--- config.mk ---
export PLATFORM = asap7
export DESIGN_NAME = stream_tx
export DESIGN_NICKNAME = d
export VERILOG_FILES = /design/src/rtl/stream_tx_pkg.sv /design/src/rtl/stream_tx_lfsr.sv /design/src/rtl/stream_tx.sv
export SDC_FILE = /design/constraint.sdc
export NUM_CORES = 1
export LEC_CHECK = 0
export ABC_AREA = 1
export BUFFER_PORTS_ARGS = -buffer_cell BUFx2_ASAP7_75t_R
export CAP_MARGIN = 0
export CORE_MARGIN = 1.2
export CORE_UTILIZATION = 64
export CORNER = BC
export CTS_CLUSTER_SIZE = 10
export DETAILED_ROUTE_END_ITERATION = 10
export GPL_ROUTABILITY_DRIVEN = 0
export PLACE_DENSITY = 0.9
export SYNTH_ARGS = -nofsm -noshare
export SYNTH_HDL_FRONTEND = slang
export SYNTH_SLANG_ARGS = --single-unit
--- constraint.sdc ---
# times in ps, capacitances in fF
create_clock -name clk -period 438 [get_ports clk]
set_clock_uncertainty 5 [all_clocks]
set_input_delay 87.6 -clock clk [delete_from_list [all_inputs] [get_ports clk]]
set_output_delay 87.6 -clock clk [all_outputs]
set_load 2 [all_outputs]
--- src/rtl/stream_tx_pkg.sv ---
// Shared types and constants for the stream_tx burst generator.
package stream_tx_pkg;

  localparam int DEF_DATA_WIDTH = 32;
  localparam int DEF_LEN_WIDTH  = 16;
  localparam int DEF_DIV_WIDTH  = 16;

  localparam logic [31:0] LFSR_MASK = 32'h8020_0003;

  typedef enum logic [1:0] {
    IDLE = 2'd0,
    RUN  = 2'd1,
    DONE = 2'd2
  } state_t;

endpackage

--- src/rtl/stream_tx_lfsr.sv ---
// Galois right-shift LFSR step plus zero-seed replacement; purely combinational.
module stream_tx_lfsr
  import stream_tx_pkg::*;
#(
  parameter int WIDTH = DEF_DATA_WIDTH
) (
  input  logic [WIDTH-1:0] seed,
  input  logic [WIDTH-1:0] state,
  output logic [WIDTH-1:0] seed_fixed,
  output logic [WIDTH-1:0] next
);

  localparam logic [WIDTH-1:0] MASK = WIDTH'(LFSR_MASK);
  localparam logic [WIDTH-1:0] ONE  = {{(WIDTH-1){1'b0}}, 1'b1};

  // An all-zero state would lock the register, so a zero seed becomes 1.
  always_comb begin
    if (seed == {WIDTH{1'b0}}) begin
      seed_fixed = ONE;
    end else begin
      seed_fixed = seed;
    end
    if (state[0]) begin
      next = (state >> 1) ^ MASK;
    end else begin
      next = state >> 1;
    end
  end

endmodule

--- src/rtl/stream_tx.sv ---
// Bounded-burst stream source with ce pacing; STREAM_TX_LFSR_EN adds the LFSR pattern.
module stream_tx
  import stream_tx_pkg::*;
#(
  parameter int DATA_WIDTH = DEF_DATA_WIDTH,
  parameter int LEN_WIDTH  = DEF_LEN_WIDTH,
  parameter int DIV_WIDTH  = DEF_DIV_WIDTH
) (
  input  logic                  clk,
  input  logic                  rst,
  input  logic                  start,
  input  logic                  abort,
  input  logic [LEN_WIDTH-1:0]  length,
  input  logic [DIV_WIDTH-1:0]  divider,
  input  logic [DATA_WIDTH-1:0] seed,
  input  logic                  mode,
  output logic [DATA_WIDTH-1:0] data_out,
  output logic                  ce,
  output logic                  busy,
  output logic                  done
);

  localparam logic [DATA_WIDTH-1:0] DATA_ONE = {{(DATA_WIDTH-1){1'b0}}, 1'b1};
  localparam logic [LEN_WIDTH-1:0]  LEN_ONE  = {{(LEN_WIDTH-1){1'b0}}, 1'b1};
  localparam logic [DIV_WIDTH-1:0]  DIV_ONE  = {{(DIV_WIDTH-1){1'b0}}, 1'b1};

  state_t                state_r;
  logic [LEN_WIDTH-1:0]  length_r;
  logic [DIV_WIDTH-1:0]  divider_r;
  logic [DIV_WIDTH-1:0]  div_cnt_r;
  logic [LEN_WIDTH-1:0]  sent_r;
  logic [DATA_WIDTH-1:0] first_word_s;
  logic [DATA_WIDTH-1:0] next_word_s;
  logic                  accept_s;

  assign accept_s = (state_r == IDLE) && start;

`ifdef STREAM_TX_LFSR_EN
  logic                  mode_r;
  logic [DATA_WIDTH-1:0] lfsr_seed_s;
  logic [DATA_WIDTH-1:0] lfsr_next_s;

  stream_tx_lfsr #(.WIDTH(DATA_WIDTH)) u_lfsr (
    .seed       (seed),
    .state      (data_out),
    .seed_fixed (lfsr_seed_s),
    .next       (lfsr_next_s)
  );

  // Pattern select is captured with the accepted start.
  always_ff @(posedge clk) begin
    if (rst) begin
      mode_r <= 1'b0;
    end else if (accept_s) begin
      mode_r <= mode;
    end else begin
      mode_r <= mode_r;
    end
  end

  // The next word is always derived from the word currently on data_out.
  always_comb begin
    if (mode) begin
      first_word_s = lfsr_seed_s;
    end else begin
      first_word_s = seed;
    end
    if (mode_r) begin
      next_word_s = lfsr_next_s;
    end else begin
      next_word_s = data_out + DATA_ONE;
    end
  end
`else
  logic unused_mode;
  assign unused_mode = mode;

  // Ramp only: the next word is the current word plus one.
  always_comb begin
    first_word_s = seed;
    next_word_s  = data_out + DATA_ONE;
  end
`endif

  // Burst FSM with word and divider counters; all outputs registered here.
  always_ff @(posedge clk) begin
    if (rst) begin
      state_r   <= IDLE;
      length_r  <= {LEN_WIDTH{1'b0}};
      divider_r <= {DIV_WIDTH{1'b0}};
      div_cnt_r <= {DIV_WIDTH{1'b0}};
      sent_r    <= {LEN_WIDTH{1'b0}};
      data_out  <= {DATA_WIDTH{1'b0}};
      ce        <= 1'b0;
      busy      <= 1'b0;
      done      <= 1'b0;
    end else begin
      case (state_r)
        IDLE: begin
          ce   <= 1'b0;
          busy <= 1'b0;
          done <= 1'b0;
          if (start) begin
            length_r  <= length;
            divider_r <= divider;
            if (length != {LEN_WIDTH{1'b0}}) begin
              state_r   <= RUN;
              ce        <= 1'b1;
              busy      <= 1'b1;
              data_out  <= first_word_s;
              div_cnt_r <= divider;
              sent_r    <= LEN_ONE;
            end else begin
              state_r <= DONE;
              done    <= 1'b1;
            end
          end
        end
        RUN: begin
          // sent_r counts the strobe already on ce, so equality means the last word is out.
          if (abort || (sent_r == length_r)) begin
            state_r <= DONE;
            ce      <= 1'b0;
            busy    <= 1'b0;
            done    <= 1'b1;
          end else if (div_cnt_r == {DIV_WIDTH{1'b0}}) begin
            ce        <= 1'b1;
            data_out  <= next_word_s;
            sent_r    <= sent_r + LEN_ONE;
            div_cnt_r <= divider_r;
          end else begin
            ce        <= 1'b0;
            div_cnt_r <= div_cnt_r - DIV_ONE;
          end
        end
        DONE: begin
          state_r <= IDLE;
          ce      <= 1'b0;
          busy    <= 1'b0;
          done    <= 1'b0;
        end
        default: begin
          state_r <= IDLE;
          ce      <= 1'b0;
          busy    <= 1'b0;
          done    <= 1'b0;
        end
      endcase
    end
  end

endmodule

--- asap7_excerpts/config.mk ---
# From asap7/config.mk (excerpt)
# A value set with ?= is a default, which the design's own settings replace.
export DONT_USE_CELLS          = *x1p*_ASAP7* *xp*_ASAP7*
export DONT_USE_CELLS          += SDF* ICG*
export IO_PLACER_H             ?= M4
export IO_PLACER_V             ?= M5
export MIN_ROUTING_LAYER       ?= M2
export MIN_CLK_ROUTING_LAYER   ?= M4
export MAX_ROUTING_LAYER       ?= M7
--- asap7_excerpts/tech.lef ---
# From asap7/lef/asap7_tech_1x_201209.lef (excerpt)
LAYER M2
  TYPE ROUTING ;
  DIRECTION HORIZONTAL ;
  WIDTH 0.018 ;
  PITCH 0.045 0.036 ;
END M2
LAYER M3
  TYPE ROUTING ;
  DIRECTION VERTICAL ;
  PITCH 0.036 ;
  WIDTH 0.018 ;
END M3
LAYER M4
  TYPE ROUTING ;
  DIRECTION HORIZONTAL ;
  PITCH 0.048 ;
  WIDTH 0.024 ;
END M4
LAYER M5
  TYPE ROUTING ;
  DIRECTION VERTICAL ;
  PITCH 0.048 ;
  WIDTH 0.024 ;
END M5
LAYER M6
  TYPE ROUTING ;
  DIRECTION HORIZONTAL ;
  PITCH 0.064 ;
  WIDTH 0.032 ;
END M6
LAYER M7
  TYPE ROUTING ;
  DIRECTION VERTICAL ;
  PITCH 0.064 ;
  WIDTH 0.032 ;
  TYPE ROUTING ;
  DIRECTION VERTICAL ;
END M7
# From asap7/lef/asap7sc7p5t_28_R_1x_220121a.lef (excerpt)
SITE asap7sc7p5t
  CLASS CORE ;
  SIZE 0.054 BY 0.270 ;
END asap7sc7p5t
--- asap7_excerpts/setRC.tcl ---
# From asap7/setRC.tcl (excerpt)
# Resistance in kohm and capacitance in fF, per um of wire. Final timing uses extracted values instead.
set_layer_rc -layer M2 -resistance 4.62311E-02 -capacitance 1.84542E-01
set_layer_rc -layer M3 -resistance 3.63251E-02 -capacitance 1.53955E-01
set_layer_rc -layer M4 -resistance 2.03083E-02 -capacitance 1.89434E-01
set_layer_rc -layer M5 -resistance 1.93005E-02 -capacitance 1.71593E-01
set_layer_rc -layer M6 -resistance 1.18619E-02 -capacitance 1.76146E-01
set_layer_rc -layer M7 -resistance 1.25311E-02 -capacitance 1.47030E-01
set_wire_rc -signal -resistance 3.23151E-02 -capacitance 1.73323E-01
set_wire_rc -clock -resistance 5.13971E-02 -capacitance 1.44549E-01
--- asap7_excerpts/cells.lib ---
/* Parts of the Liberty data used for synthesis and timing (excerpt, values as in the source).
   Cells: for some kinds of gate, the type with the most total area after synthesis of run 1. Some
   cells of the worst setup path after synthesis of run 1 are included. Delay tables are given for
   some arcs of that path, cut to the rows and columns near its slews and loads. Of an arc's
   conditions, only those that set its delay on the path are kept. Units and nominal conditions, the
   same in each file, are given once. Everything else is left out. */
/* asap7/lib/NLDM/asap7sc7p5t_AO_RVT_FF_nldm_211120.lib.gz */
library (asap7sc7p5t_AO_RVT_FF_nldm_211120) {
  delay_model : table_lookup;
  capacitive_load_unit (1,ff);
  leakage_power_unit : "1pW";
  time_unit : "1ps";
  voltage_unit : "1V";
  nom_temperature : 0;
  nom_voltage : 0.77;
  operating_conditions (PVT_0P77V_0C) {
    process : 1;
    temperature : 0;
    voltage : 0.77;
  }
  lu_table_template (delay_template_7x7_x1) {
    variable_1 : input_net_transition;
    variable_2 : total_output_net_capacitance;
  }
  cell (AOI21x1_ASAP7_75t_R) {
    area : 0.11664;
    leakage_power () {
      value : 80.7926;
    }
    pin (Y) {
      direction : output;
      function : "(!A1 * !B) + (!A2 * !B)";
      timing () {
        related_pin : "A1";
        timing_sense : negative_unate;
        timing_type : combinational;
        cell_fall (delay_template_7x7_x1) {
          index_1 ("10, 20, 40");
          index_2 ("0.36, 0.72");
          values ( \
            "6.77372, 7.69023", \
            "8.44254, 9.59539", \
            "10.4824, 11.9973" \
          );
        }
      }
    }
    pin (A1) {
      direction : input;
      capacitance : 1.23979;
    }
    pin (A2) {
      direction : input;
      capacitance : 1.08977;
    }
    pin (B) {
      direction : input;
      capacitance : 1.24162;
    }
  }
}
/* asap7/lib/NLDM/asap7sc7p5t_INVBUF_RVT_FF_nldm_220122.lib.gz */
library (asap7sc7p5t_INVBUF_RVT_FF_nldm_211120) {
  lu_table_template (delay_template_7x7_x1) {
    variable_1 : input_net_transition;
    variable_2 : total_output_net_capacitance;
  }
  cell (BUFx3_ASAP7_75t_R) {
    area : 0.08748;
    pin (Y) {
      direction : output;
      function : "A";
      timing () {
        related_pin : "A";
        timing_sense : positive_unate;
        timing_type : combinational;
        cell_fall (delay_template_7x7_x1) {
          index_1 ("20, 40");
          index_2 ("2.88, 5.76, 11.52");
          values ( \
            "18.4813, 21.196, 26.0084", \
            "23.1935, 26.0286, 30.9357" \
          );
        }
      }
    }
    pin (A) {
      direction : input;
      capacitance : 0.693513;
    }
  }
  cell (INVx1_ASAP7_75t_R) {
    area : 0.04374;
    pin (Y) {
      direction : output;
      function : "!A";
      timing () {
        related_pin : "A";
        timing_sense : negative_unate;
        timing_type : combinational;
        cell_fall (delay_template_7x7_x1) {
          index_1 ("5, 10");
          index_2 ("1.44, 2.88");
          values ( \
            "6.37879, 9.72935", \
            "7.93671, 11.3697" \
          );
        }
      }
    }
    pin (A) {
      direction : input;
      capacitance : 0.683716;
    }
  }
}
/* asap7/lib/NLDM/asap7sc7p5t_OA_RVT_FF_nldm_211120.lib.gz */
library (asap7sc7p5t_OA_RVT_FF_nldm_211120) {
  lu_table_template (delay_template_7x7_x1) {
    variable_1 : input_net_transition;
    variable_2 : total_output_net_capacitance;
  }
  cell (OAI21x1_ASAP7_75t_R) {
    area : 0.11664;
    leakage_power () {
      value : 91.5746;
    }
    pin (Y) {
      direction : output;
      function : "(!A1 * !A2) + (!B)";
      timing () {
        related_pin : "B";
        timing_sense : negative_unate;
        timing_type : combinational;
        when : "(!A1 * A2)";
        cell_fall (delay_template_7x7_x1) {
          index_1 ("10, 20, 40");
          index_2 ("2.88, 5.76, 11.52, 23.04");
          values ( \
            "12.2977, 18.1639, 29.6751, 52.5956", \
            "15.2334, 21.1872, 32.652, 55.5896", \
            "19.3571, 26.8192, 38.8282, 61.7045" \
          );
        }
      }
    }
    pin (A1) {
      direction : input;
      capacitance : 1.23921;
    }
    pin (A2) {
      direction : input;
      capacitance : 1.07892;
    }
    pin (B) {
      direction : input;
      capacitance : 1.37889;
    }
  }
}
/* asap7/lib/NLDM/asap7sc7p5t_SIMPLE_RVT_FF_nldm_211120.lib.gz */
library (asap7sc7p5t_SIMPLE_RVT_FF_nldm_250407) {
  lu_table_template (delay_template_7x7) {
    variable_1 : input_net_transition;
    variable_2 : total_output_net_capacitance;
  }
  cell (NAND2x1_ASAP7_75t_R) {
    area : 0.08748;
    cell_leakage_power : 73.0228;
    leakage_power () {
      value : 73.0228;
    }
    pin (Y) {
      direction : output;
      function : "(!A) + (!B)";
    }
    pin (A) {
      direction : input;
      capacitance : 1.07898;
    }
    pin (B) {
      direction : input;
      capacitance : 1.08055;
    }
  }
  cell (NAND3x1_ASAP7_75t_R) {
    area : 0.16038;
    pin (Y) {
      direction : output;
      function : "(!A) + (!B) + (!C)";
      timing () {
        related_pin : "C";
        timing_sense : negative_unate;
        timing_type : combinational;
        cell_rise (delay_template_7x7) {
          index_1 ("5, 10, 20, 40");
          index_2 ("0.72, 1.44");
          values ( \
            "10.8829, 12.9302", \
            "12.5021, 14.5585", \
            "15.8824, 17.9823", \
            "21.3146, 23.981" \
          );
        }
      }
    }
    pin (A) {
      direction : input;
      capacitance : 1.42068;
    }
    pin (B) {
      direction : input;
      capacitance : 1.38196;
    }
    pin (C) {
      direction : input;
      capacitance : 1.33341;
    }
  }
  cell (NOR2x1_ASAP7_75t_R) {
    area : 0.08748;
    cell_leakage_power : 45.8729;
    leakage_power () {
      value : 45.8729;
    }
    pin (Y) {
      direction : output;
      function : "(!A * !B)";
      timing () {
        related_pin : "A";
        timing_sense : negative_unate;
        timing_type : combinational;
        cell_fall (delay_template_7x7) {
          index_1 ("5, 10, 20");
          index_2 ("0.72, 1.44, 2.88");
          values ( \
            "6.96654, 8.75091, 12.1944", \
            "8.47459, 10.2766, 13.7406", \
            "10.7685, 13.0528, 16.8839" \
          );
        }
      }
    }
    pin (A) {
      direction : input;
      capacitance : 1.08944;
    }
    pin (B) {
      direction : input;
      capacitance : 1.10419;
    }
  }
}
/* asap7/lib/NLDM/asap7sc7p5t_SEQ_RVT_FF_nldm_220123.lib */
library (asap7sc7p5t_SEQ_RVT_FF_nldm_220123) {
  cell (DFFHQNx1_ASAP7_75t_R) {
    area : 0.2916;
    leakage_power () {
      value : 150.698;
    }
    pin (QN) {
      direction : output;
      function : "IQN";
    }
    pin (CLK) {
      direction : input;
      capacitance : 0.52201;
    }
    pin (D) {
      direction : input;
      capacitance : 0.62135;
    }
    ff (IQN,IQNN) {
      clocked_on : "CLK";
      next_state : "!D";
    }
  }
}
==> Yosys cells after proc, flatten, opt, wreduce, memory -nomap -nowiden <==
Index checks and enable logic that the tools add are counted.
{ "word_totals": {"ff_bits": 101, "in_bits": 69, "output_inout_bits": 35, "elab_cells": 58} }
{ "classes": {"n_addsub": 3, "n_eq_ne": 7, "mux": 30, "reduce_logical": 9} }
{ "op_table": {"columns": ["op", "count"], "rows": [
  ["16-bit 2-to-1 mux", 8],
  ["32-bit 2-to-1 mux", 4],
  ["16-bit one-hot mux with 2 select lines", 2],
  ["32-bit one-hot mux with 2 select lines", 1],
  ["32-bit by 1-bit adder with 32-bit output, second input constant", 1],
  ["16-bit by 1-bit adder with 16-bit output, second input constant", 1],
  ["16-bit equality test", 1],
  ["16-bit logical NOT", 1],
  ["16-bit nonzero test", 1],
  ["16-bit by 1-bit subtractor with 16-bit output, second input constant", 1],
  ["1-bit 2-to-1 mux", 8],
  ["2-bit inequality test, second input constant", 4],
  ["2-bit 2-to-1 mux", 3],
  ["1-bit one-hot mux with 2 select lines", 3],
  ["5-bit AND reduction", 1],
  ["2-bit one-hot mux with 2 select lines", 1],
  ["2-bit AND reduction", 2],
  ["4-bit AND reduction", 1],
  ["2-bit by 1-bit equality test with 1-bit output, second input constant", 1],
  ["2-bit logical NOT", 1],
  ["2-bit by 1-bit inequality test with 1-bit output, second input constant", 1],
  ["2-bit nonzero test", 1],
  ["1-bit logical OR", 1]
]} }

==> Longest topological paths before layout <==
Gate-level depths: netlist of run 1.
{ "logic_depth": {"word_depth": 4, "depth_mapped": 12, "ltp_nobuf": 11} }

==> Worst setup path before layout of run 1 <==
OpenSTA, ideal clock, no wires.
{ "synth_path": {"path_kind": "input to register", "from": "in length[3]", "to": "reg data_out[10]", "t_arrival_ps": 239.2, "t_required_ps": 421.4, "slack_ps": 182.2, "cell_stages": 10, "n_path_buf": 2, "path_cell_list": "INVx1 NAND3x1 NOR2x1 AND2x2 AOI21x1 OAI21x1 BUFx3 BUFx2 OAI21x1 AOI21x1"} }
{ "synth_via": {"elab_chain_len": 3} }
{ "synth_lines": {"columns": ["item", "line_no", "text"], "rows": [
  ["start, declared", "stream_tx.sv:13", "input logic [LEN_WIDTH-1:0] length,"],
  ["16-bit nonzero test", "stream_tx.sv:106", "if (length != {LEN_WIDTH{1'b0}}) begin"],
  ["2-bit by 1-bit inequality test with 1-bit output (no line)", null, null],
  ["5-bit AND reduction (no line)", null, null],
  ["end signal, assigned", "stream_tx.sv:93", "data_out <= {DATA_WIDTH{1'b0}};"],
  ["end signal, assigned", "stream_tx.sv:110", "data_out <= first_word_s;"],
  ["end signal, assigned", "stream_tx.sv:128", "data_out <= next_word_s;"],
  ["end, declared", "stream_tx.sv:17", "output logic [DATA_WIDTH-1:0] data_out,"]
]} }
Every way passes these cells.
A chain may end at the register's enable or synchronous reset.

==> Worst setup path after layout of run 1 <==
{ "layout_path": {"from": "reg state_r[1]", "to": "reg div_cnt_r[9]"} }
{ "layout_via": {"elab_chain_len": 3} }
{ "layout_lines": {"columns": ["item", "line_no", "text"], "rows": [
  ["start, declared", "stream_tx.sv:27", "state_t state_r;"],
  ["start signal, assigned", "stream_tx.sv:88", "state_r <= IDLE;"],
  ["start signal, assigned", "stream_tx.sv:107", "state_r <= RUN;"],
  ["start signal, assigned", "stream_tx.sv:114", "state_r <= DONE;"],
  ["2-bit by 1-bit equality test with 1-bit output / 2-bit logical NOT (equally long branches)", "stream_tx.sv:98", "case (state_r)"],
  ["2-bit inequality test (no line) (tied with other cells)", null, null],
  ["4-bit AND reduction (no line)", null, null],
  ["end signal, assigned", "stream_tx.sv:91", "div_cnt_r <= {DIV_WIDTH{1'b0}};"],
  ["end signal, assigned", "stream_tx.sv:111", "div_cnt_r <= divider;"],
  ["end signal, assigned", "stream_tx.sv:130", "div_cnt_r <= divider_r;"],
  ["end, declared", "stream_tx.sv:30", "logic [DIV_WIDTH-1:0] div_cnt_r;"]
]} }
Parallel ways exist; a longest one is shown, timed or not.

==> The excerpt's cells in the synthesized netlist of run 1 <==
{ "synth_cells_by_type": {"columns": ["cell_type", "count", "area_um2"], "rows": [
  ["DFFHQNx1", 101, 29.452],
  ["AOI21x1", 106, 12.364],
  ["OAI21x1", 87, 10.148],
  ["NAND2x1", 99, 8.661],
  ["NOR2x1", 74, 6.474],
  ["INVx1", 106, 4.636],
  ["NAND3x1", 22, 3.528],
  ["BUFx3", 5, 0.437],
  ["types not in the excerpt (24)", 274, 28.839],
  ["total", 874, 104.539]
]} }

==> Cell delays on the worst setup path before layout of run 1 <==
OpenSTA, ideal clock, no wires.
{ "synth_launch": {"path_kind": "input to register", "port_arrival_ps": 87.6} }
{ "synth_arcs": {"columns": ["cell_type", "pins", "edges", "input_slew_ps", "load_fF", "cell_delay_ps", "out_arrival_ps"], "rows": [
  ["INVx1", "A -> Y", "rise -> fall", 0.0, 1.92, 5.9, 93.5],
  ["NAND3x1", "C -> Y", "fall -> rise", 10.0, 1.05, 13.5, 107.0],
  ["NOR2x1", "A -> Y", "rise -> fall", 16.6, 0.55, 9.5, 116.5],
  ["AND2x2", "A -> Y", "fall -> fall", 9.7, 2.32, 17.8, 134.2],
  ["AOI21x1", "A2 -> Y", "fall -> rise", 9.4, 1.38, 10.3, 144.6],
  ["OAI21x1", "B -> Y", "rise -> fall", 13.9, 5.91, 19.6, 164.2],
  ["BUFx3", "A -> Y", "fall -> fall", 32.6, 6.05, 24.5, 188.7],
  ["BUFx2", "A -> Y", "fall -> fall", 14.0, 10.79, 28.3, 217.0],
  ["OAI21x1", "A2 -> Y", "fall -> rise", 29.4, 1.22, 13.6, 230.5],
  ["AOI21x1", "A1 -> Y", "rise -> fall", 16.6, 0.62, 8.6, 239.2]
]} }
{ "synth_path_end": {"t_arrival_ps": 239.2, "t_required_ps": 421.4, "slack_ps": 182.2} }

==> results.sh, run 1 <==
export IMPL_grt_pass1_vias=6957
export IMPL_vias_per_cell=7.155
export IMPL_drc=0
export IMPL_cp_startpoint="state_r[1]$_SDFFE_PP0P_"
export IMPL_synth_ff_type="DFFHQNx1"
export IMPL_slew_viol_final=0
export IMPL_htree_levels=3
export IMPL_setup_tns_ps=0
export IMPL_maxCapViolCount=0
export IMPL_synth_simple_area_share_pct=24.83
export IMPL_numClockSinks=101
export IMPL_wl_per_cell_um=1.905
export IMPL_start_kind="flop"
export IMPL_path_clk_slew_ps=23
export IMPL_dieWidth_um=15.18
export IMPL_cts_resized=0
export IMPL_timing_fmax_mhz=3047
export IMPL_placementRows=46
export IMPL_yosys_warnings=1
export IMPL_reg2reg_depth=8
export IMPL_layout_setup_ws_ps=109.8
export IMPL_cellLeakagePower_nw=66.94
export IMPL_synth_xor_area_share_pct=6.444
export IMPL_min_delay_start="divider_r[11]$_SDFFE_PP0P_"
export IMPL_drtPass1Iterations=3
export IMPL_finalCritPeriodShare_pct=74.93
export IMPL_start_util_pct=66.33
export IMPL_synth_compound_area_share_pct=32.18
export IMPL_relSlewSlack_pct=35.48
export IMPL_routed_wl_um=1989
export IMPL_tightestPinTransition_ps=206.5
export IMPL_crit_type="reg2reg"
export IMPL_min_delay_worst_endpoint="divider_r[11]$_SDFFE_PP0P_"
export IMPL_cp_max_fo=69
export IMPL_synth_cell_area_sq_um=104.5
export IMPL_grt_max_degree=83
export IMPL_drt_iter0_markers=101
export IMPL_r2r_slack_ps=110
export IMPL_cts_tree="built"
export IMPL_n_antenna_cell=0
export IMPL_portBuffers=102
export IMPL_grt_ovfl_total=0
export IMPL_drive_gt1_share_pct=28.47
export IMPL_die_h_um=15.18
export IMPL_setup_viol=0
export IMPL_ioPinCount=104
export IMPL_root_buffer="BUFx4"
export IMPL_r2r_start="state_r[1]$_SDFFE_PP0P_"
export IMPL_ir_worst_vdd_uv=2738
export IMPL_synth_adder_area_share_pct=0
export IMPL_pre_cts_ws_ps=95.98
export IMPL_syn_avg_cell_area_sq_um=0.1196
export IMPL_rr_endpoint="div_cnt_r[9]$_SDFFE_PP0P_"
export IMPL_cts_buffer_depth=2
export IMPL_rsz0062_at_grt="false"
export IMPL_hold_viol=0
export IMPL_ys_seq_area_share_pct=28.17
export IMPL_clk_latency_ps=51
export IMPL_status="finished, final reports clean"
export IMPL_worstPathRequired_ps=475
export IMPL_arrival_ps=365
export IMPL_cts_setup_buffers=0
export IMPL_cts_buffers_inserted=9
export IMPL_cts_hold_buf=0
export IMPL_core_area_sq_um=157.6
export IMPL_grtUsageTotal_pct=10.75
export IMPL_via_count=7470
export IMPL_area_growth_pct=8.382
export IMPL_p_total_mw=0.9715
export IMPL_ys_types=32
export IMPL_postRouteAntennaNets=0
export IMPL_synth_comb_area_leader="compound AO/OA/AOI/OAI gates"
export IMPL_pwr_density_cell_nw_per_um2=8575
export IMPL_min_path_type="reg2reg"
export IMPL_hpwl_um=1432
export IMPL_whs_path_depth=1
export IMPL_layout_nets=1016
export IMPL_nFillCells=842
export IMPL_ys_ff_latch=101
export IMPL_die_area_sq_um=230.4
export IMPL_syn_num_nets=943
export IMPL_syn_inst=874
export IMPL_ys_async_sr_fraction_pct=0
export IMPL_finalCriticalPeriod_ps=328.2
export IMPL_grt_pass1_wl_um=3258
export IMPL_end_kind="flop"
==> power breakdown <==
group	switching, mW	internal [mW]	leakage [nW]
Combinational	0.201	0.147	49.4
Sequential	0.0355	0.393	16.4
Clock	0.125	0.0702	1.20
==> layer usage <==
metal	vias up	track usage [%]	share of wire (%)	wire length (um)
M7	-	0	0	0
M6	0	0	0	0
M5	0	2.740	3.3	65
M4	63	3.145	10	202
M3	449	21.95	49	974
M2	3971	24.19	38	747
M1	2987	-	-	-
==> flip-flops by register name, indices dropped and copies added (netlist names) <==
register and flops:
busy 1, ce 1, data_out 32, div_cnt_r 16
divider_r 16, done 1, length_r 16, sent_r 16
state_r 2
==> placed cells by master, fill, tap and decap left out <==
cell / Yosys / final
BUFx3: 5 / 5
AND3x1: 15 / 15
AND4x1: 3 / 3
OR2x2: 1 / 1
XNOR2x2: 5 / 5
AO21x1: 52 / 52
OAI22x1: 1 / 1
AND4x2: 1 / 1
NAND2x1: 99 / 99
BUFx4: 1 / 9
NOR2x1: 74 / 74
AND2x2: 36 / 36
AND2x4: 2 / 2
BUFx2: 37 / 103
NOR2x2: 2 / 2
OR4x1: 5 / 5
AOI211x1: 2 / 2
AOI22x1: 1 / 1
BUFx4f: 4 / 2
DFFHQNx1: 101 / 101
NAND3x1: 22 / 22
INVx2: 1 / 2
AOI21x1: 106 / 106
OA21x2: 53 / 53
INVx3: 1 / 2
INVx1: 106 / 105
NAND2x2: 4 / 4
BUFx6f: 2 / 4
OAI21x1: 87 / 87
AO22x1: 4 / 4
NOR3x1: 4 / 4
XOR2x2: 37 / 37
INVx5: 0 / 3
==> final cells by class <==
class / count / area [sq um] / share of cell area (%)
Clock buffer: 12 / 1.225 / 1.081
Clock inverter: 4 / 0.3791 / 0.3346
Inverter: 108 / 4.782 / 4.221
Multi-Input combinational cell: 616 / 66.32 / 58.54
Sequential cell: 101 / 29.45 / 25.99
Tap cell: 92 / 2.683 / 2.368
Timing Repair Buffer: 111 / 8.456 / 7.464
==> Yosys cell counts, drive strengths merged, types with 15 or more instances <==
cell | number | area (sq um)
BUF | 49 | 3.995
AOI21 | 106 | 12.36
NOR2 | 76 | 6.765
AND3 | 15 | 1.312
DFFHQN | 101 | 29.45
XOR2 | 37 | 5.934
AO21 | 52 | 4.549
NAND2 | 103 | 9.244
INV | 108 | 4.768
OAI21 | 87 | 10.15
NAND3 | 22 | 3.528
AND2 | 38 | 3.441
OA21 | 53 | 5.409
==> cell families (layout without fill, tap and decap cells) <==
family,after synthesis,in the layout
flops,101,101
buf+inv,157,235
simple gates,268,268
compound gates,306,306
xor+xnor,42,42
==> critical path, stage by stage (launching register included) <==
cell	delay (ps)
DFFHQNx1	52
INVx1	11
NOR2x1	58
INVx2	18
OAI21x1	22
BUFx6f	46
INVx1	58
OA21x2	28
AOI21x1	9
==> worst max path at each step <==
stage / slack (ps) / to
2_1_floorplan: 182 / data_out[10]$_SDFFE_PP0P_
3_3_place_gp: 97 / div_cnt_r[10]$_SDFFE_PP0P_
3_5_place_dp: 96 / div_cnt_r[9]$_SDFFE_PP0P_
4_1_cts: 108 / div_cnt_r[9]$_SDFFE_PP0P_
5_1_grt: 93 / div_cnt_r[9]$_SDFFE_PP0P_
6_report: 110 / div_cnt_r[9]$_SDFFE_PP0P_
==> stage by stage <==
stage	instance area, sq um	util (%)	instances	hold slack (ps)
2_1_floorplan	104.5	-	874	30.21
3_3_place_gp	111.7	70.87	1028	32.58
3_5_place_dp	111.7	70.87	1028	32.60
4_1_cts	113.3	71.89	1044	32.99
5_1_grt	113.3	71.89	1044	35.12
6_report	113.3	71.89	1044	33.07
No activity file was read; power rests on OpenSTA's default activity.
==> inputs of run 2 (changes only) <==
--- a/config.mk
+++ b/config.mk
@@ -9,12 +9,12 @@
 export BUFFER_PORTS_ARGS = -buffer_cell BUFx2_ASAP7_75t_R
 export CAP_MARGIN = 0
 export CORE_MARGIN = 1.2
-export CORE_UTILIZATION = 64
+export CORE_UTILIZATION = 54
 export CORNER = BC
 export CTS_CLUSTER_SIZE = 10
 export DETAILED_ROUTE_END_ITERATION = 10
 export GPL_ROUTABILITY_DRIVEN = 0
-export PLACE_DENSITY = 0.9
+export PLACE_DENSITY = 0.82
 export SYNTH_ARGS = -nofsm -noshare
 export SYNTH_HDL_FRONTEND = slang
 export SYNTH_SLANG_ARGS = --single-unit
==> constraint.sdc (replaced) <==
# times in ps, capacitances in fF
create_clock -name clk -period 280 [get_ports clk]
set_clock_uncertainty 5 [all_clocks]
set_input_delay 56 -clock clk [delete_from_list [all_inputs] [get_ports clk]]
set_output_delay 56 -clock clk [all_outputs]
set_load 2 [all_outputs]
==> run 2 against run 1 <==
Compared with the run above:
- final area up 1.4%
- non-clock buffer count is 10 higher
- sequential share of layout area down 0.37 points
- maximum frequency rose by 23%
- combinational power grew 59%
- wire length stayed put
- sequential power grew 56%
- flip-flop and latch count stayed put
==> results.sh, run 2 (same netlist as run 1, synthesis figures left out) <==
export IMPL_rr_endpoint="div_cnt_r[15]$_SDFFE_PP0P_"
export IMPL_cts_resized=0
export IMPL_whs_path_depth=2
export IMPL_finalCriticalPeriod_ps=265.8
export IMPL_largest_reg_flops=32
export IMPL_grt_ovfl_total=0
export IMPL_cellLeakagePower_nw=68.16
export IMPL_p_total_mw=1.536
export IMPL_clk_latency_ps=52
export IMPL_placementRows=50
export IMPL_drive_gt1_share_pct=29.21
export IMPL_grt_max_degree=71
export IMPL_ir_worst_vdd_uv=5313
export IMPL_finalCritPeriodShare_pct=94.94
export IMPL_min_delay_start="divider[5]"
export IMPL_hold_viol=0
export IMPL_crit_chain="XOR2x2, NOR2x1, NAND2x1, NOR2x1, AOI21x1, OAI21x1, BUFx6f, INVx1, OAI21x1, AOI21x1"
export IMPL_wl_per_cell_um=1.873
export IMPL_die_h_um=16.31
export IMPL_cp_max_fo=16
export IMPL_final_cell_mix="AOI21x1, INVx1, BUFx2"
export IMPL_intPower_mw=0.9536
export IMPL_path_clk_slew_ps=25
export IMPL_start_kind="flop"
export IMPL_regMostFlops="data_out"
export IMPL_reg2reg_depth=10
export IMPL_multiInputGateArea_sq_um=66.32
export IMPL_r2r_start="sent_r[8]$_SDFFE_PP0P_"
export IMPL_pwr_density_cell_nw_per_um2=13360
export IMPL_layout_commonest_cell="AOI21x1"
export IMPL_status="finished, final reports clean"
export IMPL_setup_tns_ps=0
export IMPL_cts_hold_buf=0
export IMPL_crit_type="reg2reg"
export IMPL_nFillCells=998
export IMPL_core_area_sq_um=186.6
export IMPL_cts_tree="built"
export IMPL_min_delay_worst_endpoint="divider_r[5]$_SDFFE_PP0P_"
export IMPL_drc=0
export IMPL_r2r_slack_ps=14
export IMPL_hpwl_um=1482
export IMPL_drt_iter0_markers=94
export IMPL_p_sw_mw=0.5822
export IMPL_cts_setup_buffers=0
export IMPL_portBuffers=102
export IMPL_via_count=7260
export IMPL_relSlewSlack_pct=58.70
export IMPL_drtPass1Iterations=3
export IMPL_slowest_stage="DFFHQNx1"
export IMPL_setup_viol=0
export IMPL_htree_levels=3
export IMPL_grt_pass1_wl_um=3248
export IMPL_pwr_share_seq_pct=43.4
export IMPL_grt_pass1_vias=6791
export IMPL_combPwrFrac_pct=36.1
export IMPL_seqCellArea_sq_um=29.45
export IMPL_die_area_sq_um=266.1
export IMPL_root_buffer="BUFx4"
export IMPL_n_antenna_cell=0
export IMPL_worstPathRequired_ps=313
export IMPL_area_growth_pct=9.944
export IMPL_end_kind="flop"
export IMPL_min_path_type="in2reg"
export IMPL_maxCapViolCount=0
export IMPL_pwr_share_clk_pct=20.5
export IMPL_cts_buffer_depth=2
export IMPL_p_sw_share_pct=37.91
export IMPL_ioPinCount=104
export IMPL_tightestPinTransition_ps=132.2
export IMPL_rsz0062_at_grt="false"
export IMPL_vias_per_cell=6.836
export IMPL_slowest_delay_ps=55
export IMPL_dieWidth_um=16.31
export IMPL_postRouteAntennaNets=0
export IMPL_grtUsageTotal_pct=9.282
export IMPL_arrival_ps=299
export IMPL_layout_nets=1026
export IMPL_routed_wl_um=1989
export IMPL_slew_viol_final=0
export IMPL_timing_fmax_mhz=3762
export IMPL_numClockSinks=101
export IMPL_start_util_pct=56.02
export IMPL_cts_buffers_inserted=9
[run 2: routing by layer]
metal / wire length (um) / track usage, % / vias to the layer above / part of all wire, %
M3: 949 / 18.61 / 341 / 48
M1: - / - / 3007 / -
M4: 186 / 2.599 / 53 / 9.4
M7: 0 / 0 / - / 0
M6: 0 / 0 / 0 / 0
M2: 799 / 21.81 / 3859 / 40
M5: 54 / 1.965 / 0 / 2.7
[run 2: area by class of cell]
cell class	instances	area share [%]
clock buffers	10	0.8626
clock inverters	6	0.7865
inverters	108	4.161
multi-input cells	616	57.71
flip-flops and latches	101	25.62
well taps	100	2.537
repair buffers	121	8.322
[run 2: how the worst max path moves through the flow]
stage	from	cells past startpoint	end	slack, ps
after floorplan	div_cnt_r[0]$_SDFFE_PP0P_	12	data_out[25]$_SDFFE_PP0P_	51
after global placement	div_cnt_r[0]$_SDFFE_PP0P_	11	data_out[22]$_SDFFE_PP0P_	19
after detailed placement	length[3]	11	div_cnt_r[0]$_SDFFE_PP0P_	16
after CTS	sent_r[8]$_SDFFE_PP0P_	10	div_cnt_r[15]$_SDFFE_PP0P_	18
after global routing	sent_r[8]$_SDFFE_PP0P_	10	div_cnt_r[15]$_SDFFE_PP0P_	7
final	sent_r[8]$_SDFFE_PP0P_	10	div_cnt_r[15]$_SDFFE_PP0P_	14
[run 2: per-stage QoR]
stage	worst slack [ps]	utilization [%]	area, sq um	instances	hold WS, ps
floorplan	51.03	-	104.5	874	30.21
global placement	18.67	60.57	113.0	1046	31.36
detailed placement	16.11	60.57	113.0	1046	32.45
CTS	18.46	61.59	114.9	1062	10.36
global route	6.965	61.59	114.9	1062	9.320
finish	14.17	61.59	114.9	1062	11.92
[run 2: power by group through the flow]
stage / sequential [mW] / combinational [mW] / clock (mW)
after floorplan: 0.682 / 0.477 / 0
after global placement: 0.687 / 0.551 / 0
after detailed placement: 0.688 / 0.555 / 0
after CTS: 0.666 / 0.556 / 0.321
after global routing: 0.670 / 0.580 / 0.335
final: 0.666 / 0.554 / 0.315
[run 2: worst max-delay path, delay by kind of cell, from the launching register on]
kind / cells / cell delay, ps
buf+inv: 2 / 64
simple gates: 3 / 31
xor+xnor: 1 / 33
flops: 1 / 55
compound gates: 4 / 58
